$ cat src/rtl/instr_fetch_unit.sv
// Program store and fetch sequencer feeding the processor's din port.
// Words are loaded while idle, then replayed from address 0 in step with the one-hot tick.
module instr_fetch_unit #(
   parameter int         ADDR_W    = 5,
   parameter logic [2:0] MOVI_OP   = 3'b111,
   parameter logic [2:0] ADDI_OP   = 3'b010,
   parameter logic [8:0] HALT_WORD = 9'h000
) (
   input  logic              clk,
   input  logic              rst,
   input  logic [3:0]        tick,
   input  logic              run,
   input  logic              prog_we,
   input  logic [ADDR_W-1:0] prog_addr,
   input  logic [8:0]        prog_data,
   output logic [8:0]        din,
   output logic [ADDR_W-1:0] pc,
   output logic              busy,
   output logic              halted,
   output logic [15:0]       retired
);

   localparam int DEPTH = 2 ** ADDR_W;

   localparam logic [1:0] S_LOAD = 2'd0;
   localparam logic [1:0] S_RUN  = 2'd1;
   localparam logic [1:0] S_HALT = 2'd2;

   localparam logic [3:0] T_0001 = 4'b0001;
   localparam logic [3:0] T_0010 = 4'b0010;
   localparam logic [3:0] T_0100 = 4'b0100;
   localparam logic [3:0] T_1000 = 4'b1000;

   logic [1:0]        r_state;
   logic [ADDR_W-1:0] r_pc;
   logic [2:0]        r_op_q;
   logic [15:0]       r_retired;
   logic [8:0]        r_mem [DEPTH];

   logic [ADDR_W-1:0] w_pc_plus1;
   logic [8:0]        w_cur_word;
   logic [8:0]        w_imm_word;
   logic              w_two_q;

   // Immediate address wraps naturally at the top of the store.
   assign w_pc_plus1 = r_pc + ADDR_W'(1);
   assign w_cur_word = r_mem[r_pc];
   assign w_imm_word = r_mem[w_pc_plus1];
   assign w_two_q    = (r_op_q == MOVI_OP) || (r_op_q == ADDI_OP);

   always_comb begin
      din = 9'h000;
      if (r_state == S_RUN) begin
         case (tick)
            T_0001:                 din = w_cur_word;
            T_0010, T_0100, T_1000: din = w_two_q ? w_imm_word : 9'h000;
            default:                din = 9'h000;
         endcase
      end
   end

   // Program store has no reset so a reset mid-run keeps the loaded program.
   always_ff @(posedge clk) begin
      if ((r_state == S_LOAD) && prog_we) begin
         r_mem[prog_addr] <= prog_data;
      end
   end

   always_ff @(posedge clk or negedge rst) begin
      if (!rst) begin
         r_state   <= S_LOAD;
         r_pc      <= '0;
         r_op_q    <= 3'b000;
         r_retired <= 16'h0000;
      end else begin
         case (r_state)
            S_LOAD: begin
               if (run && (tick == T_1000)) begin
                  r_state <= S_RUN;
                  r_pc    <= '0;
               end
            end
            S_RUN: begin
               if (tick == T_0001) begin
                  r_op_q <= w_cur_word[8:6];
                  if (w_cur_word == HALT_WORD) begin
                     r_state <= S_HALT;
                  end
               end else if (tick == T_1000) begin
                  // The in-flight instruction retires even when run has dropped.
                  if (r_retired != 16'hFFFF) begin
                     r_retired <= r_retired + 16'd1;
                  end
                  if (!run) begin
                     r_state <= S_LOAD;
                     r_pc    <= '0;
                  end else begin
                     r_pc <= w_two_q ? (r_pc + ADDR_W'(2)) : w_pc_plus1;
                  end
               end
            end
            S_HALT: begin
               if (!run && (tick == T_1000)) begin
                  r_state <= S_LOAD;
                  r_pc    <= '0;
               end
            end
            default: begin
               r_state <= S_LOAD;
               r_pc    <= '0;
            end
         endcase
      end
   end

   assign pc      = r_pc;
   assign busy    = (r_state == S_RUN);
   assign halted  = (r_state == S_HALT);
   assign retired = r_retired;

endmodule
$ cat config.mk
export PLATFORM = asap7
export DESIGN_NAME = instr_fetch_unit
export DESIGN_NICKNAME = d
export VERILOG_FILES = /design/src/rtl/instr_fetch_unit.sv
export SDC_FILE = /design/constraint.sdc
export NUM_CORES = 1
export LEC_CHECK = 0
export BUFFER_PORTS_ARGS = -buffer_cell BUFx2_ASAP7_75t_R
export CAP_MARGIN = 15
export CORE_MARGIN = 1
export CORE_UTILIZATION = 53
export CORNER = TC
export DETAILED_ROUTE_END_ITERATION = 10
export GPL_TIMING_DRIVEN = 0
export MAX_ROUTING_LAYER = M5
export PLACE_DENSITY = 0.72
export SLEW_MARGIN = 20
export SYNTH_ARGS = -nofsm -noshare
export SYNTH_HDL_FRONTEND = slang
export SYNTH_SLANG_ARGS = --single-unit
$ cat constraint.sdc
# times in ps, capacitances in fF
create_clock -name clk -period 550 [get_ports clk]
set_input_delay 165 -clock clk [delete_from_list [all_inputs] [get_ports clk]]
set_output_delay 165 -clock clk [all_outputs]
set_load 1 [all_outputs]
==> results of run 1 <==
-- timing repair --
| item | 4_1_cts | 5_1_grt |
|---|---|---|
| setup endpoints to repair | 10 | 9 |
| setup buffers | 11 | 2 |
| cloned | 1 | 0 |
| resized for setup | 105 | 33 |
| pin swaps | 3 | 8 |
-- worst max path at each step --
stage,end,slack (ps),depth (start not counted)
after floorplan,din[1],29,9
after global placement,din[1],-113,10
after detailed placement,din[0],-107,10
after CTS,din[1],-106,10
after global routing,din[5],-116,10
final,din[0],-118,10
-- Yosys cell counts, types with 4 or more instances --
cell type / instances / area share, %
OA22x2: 5 / 0.29
NOR2x1: 237 / 8.1
XNOR2x2: 18 / 1.1
BUFx3: 18 / 0.62
BUFx4f: 4 / 0.18
OR3x1: 93 / 3.2
AOI21x1: 48 / 2.2
OR4x1: 6 / 0.24
BUFx2: 146 / 4.2
AND3x1: 37 / 1.3
INVx1: 141 / 2.4
AOI211x1: 8 / 0.55
DFFHQNx1: 288 / 33
AO32x1: 7 / 0.32
AND2x2: 93 / 3.2
OA211x2: 202 / 9.2
DFFASRHQNx1: 26 / 3.9
AO221x1: 9 / 0.51
OR2x2: 13 / 0.45
AO21x1: 384 / 13
OAI21x1: 25 / 1.1
AO22x1: 11 / 0.57
OA21x2: 60 / 2.4
NAND2x1: 206 / 7.1
-- state kept, by name, summed over array words and instances (netlist names) --
name / flops
r_mem: 288
pc: 5
r_op_q: 3
r_state: 2
retired: 16
-- per-stage QoR --
step	power [mW]	cells	util, %
finish	4.105	2386	57.86
global route	4.148	2386	57.86
CTS	3.994	2384	57.59
detailed placement	3.438	2341	55.30
global placement	3.426	2341	55.30
floorplan	3.003	2126	-
-- power groups by stage --
stage / clock network [mW] / registers, mW / logic (mW)
finish: 0.494 / 1.31 / 2.30
global route: 0.509 / 1.32 / 2.32
global placement: 0 / 1.33 / 2.10
CTS: 0.490 / 1.31 / 2.19
floorplan: 0 / 1.29 / 1.71
detailed placement: 0 / 1.33 / 2.11
-- per-layer routing --
layer	part of all wire, %	routed length, µm
M5	5.5	487
M7	0	0
M6	0	0
M2	32	2857
M3	45	4036
M4	17	1548
-- final cells by class --
class | instances | area (µm²) | area share, %
plain buffers | 172 | 16.94 | 6.107
clock buffers | 28 | 6.619 | 2.386
clock inverters | 3 | 0.5103 | 0.1839
inverters | 142 | 6.269 | 2.260
multi-input cells | 1472 | 141.9 | 51.15
flip-flops and latches | 314 | 93.84 | 33.82
well taps | 162 | 4.724 | 1.703
tie cells | 26 | 1.137 | 0.4099
repair buffers | 67 | 5.482 | 1.976
-- cell families after synthesis --
logic type / share of synthesized area (%)
xor gates and xnor gates: 1.193
DFF: 36.73
other: 0.01712
and+or+nand+nor: 23.69
AOI/OAI and AO/OA: 30.65
buffers and inverters: 7.722
==> flow_metrics.py, run 1 <==
metrics = {
    "run_status": {
        "outcome": "finished with violations",
        "violations": "setup timing",
    },
    "timing": {
        "whs_ps": 58.30,
        "finalCriticalPeriod_ps": 667.8,
        "finalCritPeriodShare_pct": 121.4,
        "worst_slew_pin_slew_ps": 122.5,
        "setup_viol_count_final": 9,
        "relSlewSlack_pct": 61.71,
        "hold_viol_final": 0,
        "setup-tns-final_ps": -996.1,
        "fin_ws_ps": -117.8,
        "finalMaxSlewViolations": 0,
        "rsz0062_at_grt": "true",
        "timing.fmax_mhz": 1498,
        "skew_ps": 9.432,
    },
    "flow_run": {
        "cap_violations": 0,
    },
    "global_route": {
        "use_m3_pct": 34.63,
        "grt_pass1_wl_mm": 12.19,
        "top_usage_layer": "M2",
        "grt_remaining_overflow": 0,
        "grt_pass1_vias": 18209,
        "grt.m4_usage_pct": 8.484,
        "grt.m2_usage_pct": 39.29,
        "track_usage_pct": 23.35,
        "grt_max_degree": 27,
    },
    "cells_and_area": {
        "final_net_count": 2235,
        "finalInstanceArea_um2": 277.4,
        "antenna_cells": 0,
        "fill_cells": 2579,
        "drive_above_1_share_pct": 30.17,
        "final_common_cell": "AO21x1",
        "final_cell_mix": "AO21x1, DFFHQNx1, NOR2x1, NAND2x1, OA211x2",
        "syn_to_final_growth_pct": 8.601,
    },
    "floorplan": {
        "chipHeight_um": 23.95,
        "core-area_um2": 479.5,
        "die-area_um2": 573.8,
        "pin_count": 54,
        "initial_core_util_pct": 53.28,
        "die_x_um": 23.95,
        "num_rows": 81,
    },
    "critical_path": {
        "end_kind": "output pin",
        "crit_fanout": 10,
        "start_kind": "flop",
        "reg2reg_from": "pc[0]",
        "path_class": "flop to output pin",
        "crit_buf_inv": 5,
        "r2r_slack_ps": 105,
        "cp.required_ps": 385,
        "crit_family": "buffers and inverters",
        "ff2ff_path_depth": 10,
        "worstReg2RegEnd": "r_state[0]",
        "cp.arrival_ps": 503,
        "startpoint": "pc[0]",
        "crit_chain": "INVx3 -> BUFx4f -> BUFx4f -> BUFx6f -> OA211x2 -> OR3x1 -> OA211x2 -> OR3x1 -> AO32x1 -> BUFx3",
        "cpPeakStageDelay_ps": 73,
        "crit_slowest_cell": "DFFASRHQNx1",
    },
    "clock_network": {
        "cts_tree": "done",
        "htreeDepth": 1,
        "numCtsBuffers": 18,
        "cts_sinks": 314,
        "cts.clk_slew.worst_paths_ps": 17,
        "clk_latency_ps": 91,
        "clockBufferDepth": 3,
        "root_buffer": "BUFx8",
        "cts_hold_buf": 0,
    },
    "place": {
        "gp_congestion": 0.9340,
        "preCtsSetupSlack_ps": -106.5,
        "placed_cell_area_um2": 265.1,
        "dp_hpwl_mm": 6.561,
        "port_buffers": 53,
    },
    "yosys": {
        "seq_area_frac_synth_pct": 36.73,
        "syn_avg_cell_area_um2": 0.1216,
        "synth_seq_cells": 314,
        "netlist_area_um2": 255.5,
        "synthFlopType": "DFFHQNx1",
        "ys_types": 37,
        "async_flop_share_pct": 8.280,
        "yosys_warnings": 1,
        "syn_inst": 2101,
    },
    "pwr": {
        "p_int_mw": 2.488,
        "irDropWorstVdd_mv": 6.294,
        "p_per_area_nw_per_um2": 14800,
        "power_frac_seq_pct": 32.0,
        "combPwrFrac_pct": 56.0,
        "switching_share_pct": 39.38,
        "clock_power_share_pct": 12.0,
        "p_sw_mw": 1.617,
        "p_leak_nw": 232.3,
    },
    "routing": {
        "drtIter0Drc": 623,
        "drc_errors": 0,
        "wl_per_cell_um": 3.743,
        "dr.pass1.iters": 4,
        "vias": 21681,
        "drt-total-wl_mm": 8.930,
        "detail-route-antenna-nets": 0,
        "viasPerCell": 9.087,
    },
    "min_path": {
        "hold_end": "retired[15]",
        "min_path_type": "flop to flop",
        "whs_path_depth": 1,
        "worst_hold_startpoint": "retired[15]",
    },
}
Note: power is estimated with default switching activity, not from simulation.
==> run 2, diff against run 1 <==
REMOVE_ABC_BUFFERS = 1   (was default)
TNS_END_PERCENT = 30   (was default)
==> run 2 against run 1 <==
Compared with the run above:
- the flow still finishes with violations (setup timing)
- critical endpoint is now din[7]
- sequential share of layout area down 0.25 points
- register-to-register slack got worse by 35 ps
- combinational power down 2%
- worst hold slack got worse by 0.065 ps
- final cell count fell by 3.0%
- maximum frequency down 2.3%
- total power is 0.72% lower
- cell area grew 0.76%
- flip-flop and latch count stayed put
- largest power group unchanged
- global-route usage fell by 6.3 points
- critical path depth increased by 4
==> flow_metrics.py, run 2 (synthesis results as in run 1) <==
metrics = {
    "cells_and_area": {
        "syn_to_final_growth_pct": 9.423,
        "drive_above_1_share_pct": 27.93,
        "finalInstanceArea_um2": 279.5,
        "post-route-util_pct": 58.30,
        "final_net_count": 2163,
        "instances_no_fill": 2314,
        "final_cell_mix": "AO21x1, DFFHQNx1, NOR2x1, NAND2x1, OA211x2",
        "largest_register_ffs": 288,
        "antenna_cells": 0,
        "final_common_cell": "AO21x1",
        "regMostFlops": "r_mem",
    },
    "floorplan": {
        "initial_core_util_pct": 53.28,
        "chipHeight_um": 23.95,
        "num_rows": 81,
        "core-area_um2": 479.5,
        "pin_count": 54,
        "die_x_um": 23.95,
        "die-area_um2": 573.8,
    },
    "critical_path": {
        "cp.arrival_ps": 519,
        "cp.required_ps": 385,
        "start_kind": "flop",
        "crit_buf_inv": 9,
        "crit_family": "buffers and inverters",
        "cp.depth": 14,
        "cpPeakStageDelay_ps": 67,
        "worstReg2RegEnd": "r_state[1]",
        "crit_fanout": 20,
        "crit_chain": "BUFx6f -> BUFx12f -> BUFx12f -> BUFx12f -> BUFx12f -> INVx8 -> BUFx12f -> BUFx16f -> OA211x2 -> OR3x1 -> OA211x2 -> OR3x1 -> AO32x1 -> BUFx3",
        "path_class": "flop to output pin",
        "crit_path_frequent_cell": "BUFx12f",
        "reg2reg_from": "pc[1]",
        "ff2ff_path_depth": 16,
        "startpoint": "pc[1]",
        "endpoint": "din[7]",
        "crit_slowest_cell": "DFFASRHQNx1",
        "end_kind": "output pin",
        "r2r_slack_ps": 70,
    },
    "routing": {
        "vias": 19486,
        "drtIter0Drc": 431,
        "drc_errors": 0,
        "viasPerCell": 8.421,
        "wl_per_cell_um": 2.828,
        "drt-total-wl_mm": 6.544,
        "detail-route-antenna-nets": 0,
        "dr.pass1.iters": 4,
    },
    "place": {
        "gp_congestion": 0.6181,
        "port_buffers": 53,
        "dp.cells": 2216,
        "dp_hpwl_mm": 3.913,
        "placed_cell_area_um2": 259.6,
    },
    "clock_network": {
        "clockBufferDepth": 3,
        "cts_sinks": 314,
        "clk_latency_ps": 90,
        "cts_tree": "done",
        "htreeDepth": 1,
        "root_buffer": "BUFx8",
        "cts.clk_slew.worst_paths_ps": 19,
        "numCtsBuffers": 18,
    },
    "timing": {
        "worst_slew_pin_slew_ps": 197.4,
        "finalCriticalPeriod_ps": 683.7,
        "finalCritPeriodShare_pct": 124.3,
        "skew_ps": 8.876,
        "setup-tns-final_ps": -1165,
        "finalMaxSlewViolations": 0,
        "timing.fmax_mhz": 1463,
        "relSlewSlack_pct": 38.33,
        "fin_ws_ps": -133.7,
        "hold_viol_final": 0,
        "setup_viol_count_final": 9,
        "rsz0062_at_grt": "true",
    },
    "global_route": {
        "track_usage_pct": 17.04,
        "grt_pass1_wl_mm": 9.549,
        "grt_max_degree": 57,
        "grt_pass1_vias": 16617,
        "grt_remaining_overflow": 0,
    },
    "run_status": {
        "outcome": "finished with violations",
        "violations": "setup timing",
    },
    "pwr": {
        "p_per_area_nw_per_um2": 14580,
        "power_mw": 4.075,
        "p_leak_nw": 239.7,
        "irDropWorstVdd_mv": 6.897,
    },
    "min_path": {
        "min_path_type": "flop to flop",
    },
    "flow_run": {
        "cap_violations": 0,
    },
}
[run 2: changes by cell type in the layout (fill, tap and decap cells not counted), sizes merged]
cell | before | now
BUF | 267 | 190
XNOR2 | 18 | 20
INV | 144 | 147
[run 2: final cells by class]
| class | instances | area [µm²] |
|---|---|---|
| clock buffer | 28 | 7.392 |
| timing repair inverter | 3 | 0.3791 |
| inverter | 142 | 6.546 |
| tie | 26 | 1.137 |
| timing repair buffer | 162 | 22.70 |
| tap | 162 | 4.724 |
| clock inverter | 3 | 0.4666 |
| multi-input combinational | 1474 | 142.3 |
| sequential | 314 | 93.84 |
| fill | 2316 | 200.0 |
[run 2: repair_timing]
action | 4_1_cts | 5_1_grt
hold buffers | 0 | 0
gates cloned | 9 | 6
gates resized for setup | 53 | 18
setup endpoints to repair | 12 | 9
setup buffers | 44 | 10
pin swaps | 27 | 24
[run 2: stage by stage]
| stage | hold WS (ps) | setup slack [ps] |
|---|---|---|
| after global routing | 60.43 | -144.1 |
| after global placement | 59.22 | -2277 |
| final | 58.24 | -133.7 |
| after detailed placement | 59.18 | -134.2 |
| after CTS | 58.71 | -130.4 |
| after floorplan | 56.41 | -1626 |
[run 2: worst min path at each step]
stage | from | cells after the start | to | slack, ps
floorplan | retired[15] | 1 | retired[15] | 56
global placement | retired[15] | 1 | retired[15] | 59
detailed placement | retired[15] | 1 | retired[15] | 59
CTS | retired[15] | 1 | retired[15] | 59
global route | retired[15] | 1 | retired[15] | 60
finish | retired[15] | 1 | retired[15] | 58
[run 2: routing by layer]
layer	global-route usage (%)	wire length (µm)	vias up
M1	-	-	7234
M2	32.47	2354	10727
M3	26.52	3176	1434
M4	2.801	905	91
M5	1.765	108	0
M6	-	0	0
M7	-	0	-
[run 2: where the power goes]
part	internal [mW]	switching, mW	total [mW]
combinational	1.26	1.00	2.26
clock	0.284	0.243	0.527
sequential	1.08	0.202	1.29
[run 2: worst register-to-register path: stages (launching register included)]
cell and delay [ps]:
DFFASRHQNx1 69, BUFx6f 27, BUFx12f 19, BUFx12f 17, BUFx12f 17, BUFx12f 20, INVx8 14, BUFx12f 22
BUFx12f 23, BUFx3 24, AOI21x1 11, AO21x1 24, AO221x1 41, OA22x2 33, OR4x1 40, OR4x1 43
AOI21x1 15
==> run 3, diff against run 2 <==
CORE_ASPECT_RATIO = 1.75   (was default)
HOLD_SLACK_MARGIN = 10.0   (was default)
SETUP_SLACK_MARGIN = 10.0   (was default)
==> run 3 against run 2 <==
Compared with the run above:
- the run still ends with setup timing unresolved
- die area rose by 0.59%
- global-route usage increased by 0.21 points
- critical path type unchanged
- highest routed layer unchanged
- register-to-register slack better by 9 ps
==> flow_metrics.py, run 3 (synthesis results as in run 1) <==
metrics = {
    "floorplan": {
        "pin_count": 54,
        "initial_core_util_pct": 53.51,
        "num_rows": 107,
        "die_x_um": 18.60,
        "chipHeight_um": 31.04,
        "core-area_um2": 477.4,
        "die-area_um2": 577.2,
    },
    "routing": {
        "drtIter0Drc": 485,
        "viasPerCell": 8.200,
        "detail-route-antenna-nets": 0,
        "dr.pass1.iters": 4,
        "wl_per_cell_um": 2.753,
        "vias": 19328,
        "drc_errors": 0,
        "drt-total-wl_mm": 6.489,
    },
    "critical_path": {
        "cp.required_ps": 385,
        "crit_fanout": 6,
        "start_kind": "flop",
        "end_kind": "output pin",
        "cp.arrival_ps": 510,
        "path_class": "flop to output pin",
    },
    "global_route": {
        "grt_remaining_overflow": 0,
        "grt_pass1_vias": 17155,
        "grt_max_degree": 39,
        "track_usage_pct": 17.25,
        "use_m3_pct": 29.55,
        "grt_pass1_wl_mm": 9.640,
        "top_usage_layer": "M3",
        "grt.m2_usage_pct": 29.45,
        "grt.m4_usage_pct": 1.722,
    },
    "timing": {
        "fin_ws_ps": -125.3,
        "rsz0062_at_grt": "true",
        "timing.fmax_mhz": 1481,
        "finalCriticalPeriod_ps": 675.3,
        "relSlewSlack_pct": 42.54,
        "finalCritPeriodShare_pct": 122.8,
        "finalMaxSlewViolations": 0,
        "setup_viol_count_final": 9,
        "skew_ps": 9.532,
        "worst_slew_pin_slew_ps": 183.9,
        "hold_viol_final": 0,
    },
    "clock_network": {
        "cts_sinks": 314,
        "cts.clk_slew.worst_paths_ps": 20,
        "clockBufferDepth": 3,
        "root_buffer": "BUFx8",
        "cts_hold_buf": 0,
        "htreeDepth": 1,
        "clk_latency_ps": 90,
        "numCtsBuffers": 17,
        "cts_tree": "done",
    },
    "place": {
        "placed_cell_area_um2": 261.2,
        "port_buffers": 53,
        "preCtsSetupSlack_ps": -149.9,
        "dp_hpwl_mm": 4.049,
        "gp_congestion": 0.6329,
        "dp.cells": 2267,
    },
    "pwr": {
        "switching_share_pct": 35.97,
        "combPwrFrac_pct": 56.0,
        "p_per_area_nw_per_um2": 14470,
        "p_int_mw": 2.595,
        "p_sw_mw": 1.458,
        "power_frac_seq_pct": 31.7,
        "irDropWorstVdd_mv": 6.803,
        "p_leak_nw": 237.2,
        "clock_power_share_pct": 12.3,
        "power_mw": 4.053,
    },
    "min_path": {
        "min_path_type": "flop to flop",
    },
    "cells_and_area": {
        "antenna_cells": 0,
        "final_net_count": 2154,
        "instances_no_fill": 2357,
        "syn_to_final_growth_pct": 9.617,
        "finalInstanceArea_um2": 280.0,
        "final_common_cell": "AO21x1",
        "final_cell_mix": "AO21x1, DFFHQNx1, NOR2x1, NAND2x1, OA211x2",
        "largest_register_ffs": 288,
        "regMostFlops": "r_mem",
        "drive_above_1_share_pct": 27.44,
    },
    "flow_run": {
        "cap_violations": 0,
    },
    "run_status": {
        "outcome": "finished with violations",
        "violations": "setup timing",
    },
}
==> run 3: per-layer routing <==
metal / part of all wire (%) / wire length (µm)
M7: 0 / 0
M4: 10 / 664
M5: 3.3 / 214
M6: 0 / 0
M2: 34 / 2185
M3: 53 / 3425
==> run 3: path summary, 6_finish.rpt <==
kind                             startpoint     endpoint  slack, ps  depth (start not counted)
worst max-delay path                  pc[0]       din[7]       -125                         13
worst max register to register        pc[0]   r_state[0]         79                         13
max in group asynchronous               rst    r_op_q[1]        428                          1
min in group asynchronous               rst   retired[2]         89                          1
worst min register to register  retired[15]  retired[15]         59                          1
worst min-delay path            retired[15]  retired[15]         59                          1
==> run 3: through the flow <==
| step | TNS (ps) | util, % | hold slack [ps] |
|---|---|---|---|
| after floorplan | -26114 | - | 56.41 |
| after global placement | -37948 | 53.03 | 58.42 |
| after detailed placement | -1258 | 54.71 | 59.18 |
| after CTS | -1023 | 58.57 | 58.84 |
| after global routing | -1135 | 58.66 | 59.61 |
| final | -1056 | 58.66 | 58.61 |
==> run 3: repair_timing <==
action,4_1_cts,5_1_grt
cloned,21,0
setup buffers,38,1
hold endpoints to repair,0,0
resized for setup,42,8
endpoints found under the setup margin,13,9
pin swaps,21,20
==> run 3: worst max-delay path: stages, from the launching register on <==
cell and delay, ps:
DFFASRHQNx1 66, BUFx6f 24, BUFx12f 17, BUFx12f 17, INVx13 8, BUFx24 25, BUFx24 26, OA211x2 36
OR3x1 29, OA211x2 36, OR3x1 40, AND2x2 28, AO32x1 35, BUFx3 22
==> run 3: area by class of cell <==
class	instances	area (µm²)
clock inverter	5	0.8019
sequential	314	93.84
clock buffer	25	6.444
tap	214	6.240
timing repair inverter	2	0.2333
multi-input combinational	1478	143.0
inverter	142	6.590
fill	2426	197.4
tie	26	1.137
timing repair buffer	151	21.72
==> run 3: power groups by stage <==
stage | combinational, mW | clock [mW] | sequential [mW]
after floorplan | 1.47 | 0 | 1.38
after global placement | 1.50 | 0 | 1.39
after detailed placement | 1.97 | 0 | 1.32
after CTS | 2.23 | 0.500 | 1.29
after global routing | 2.33 | 0.518 | 1.30
final | 2.27 | 0.499 | 1.29
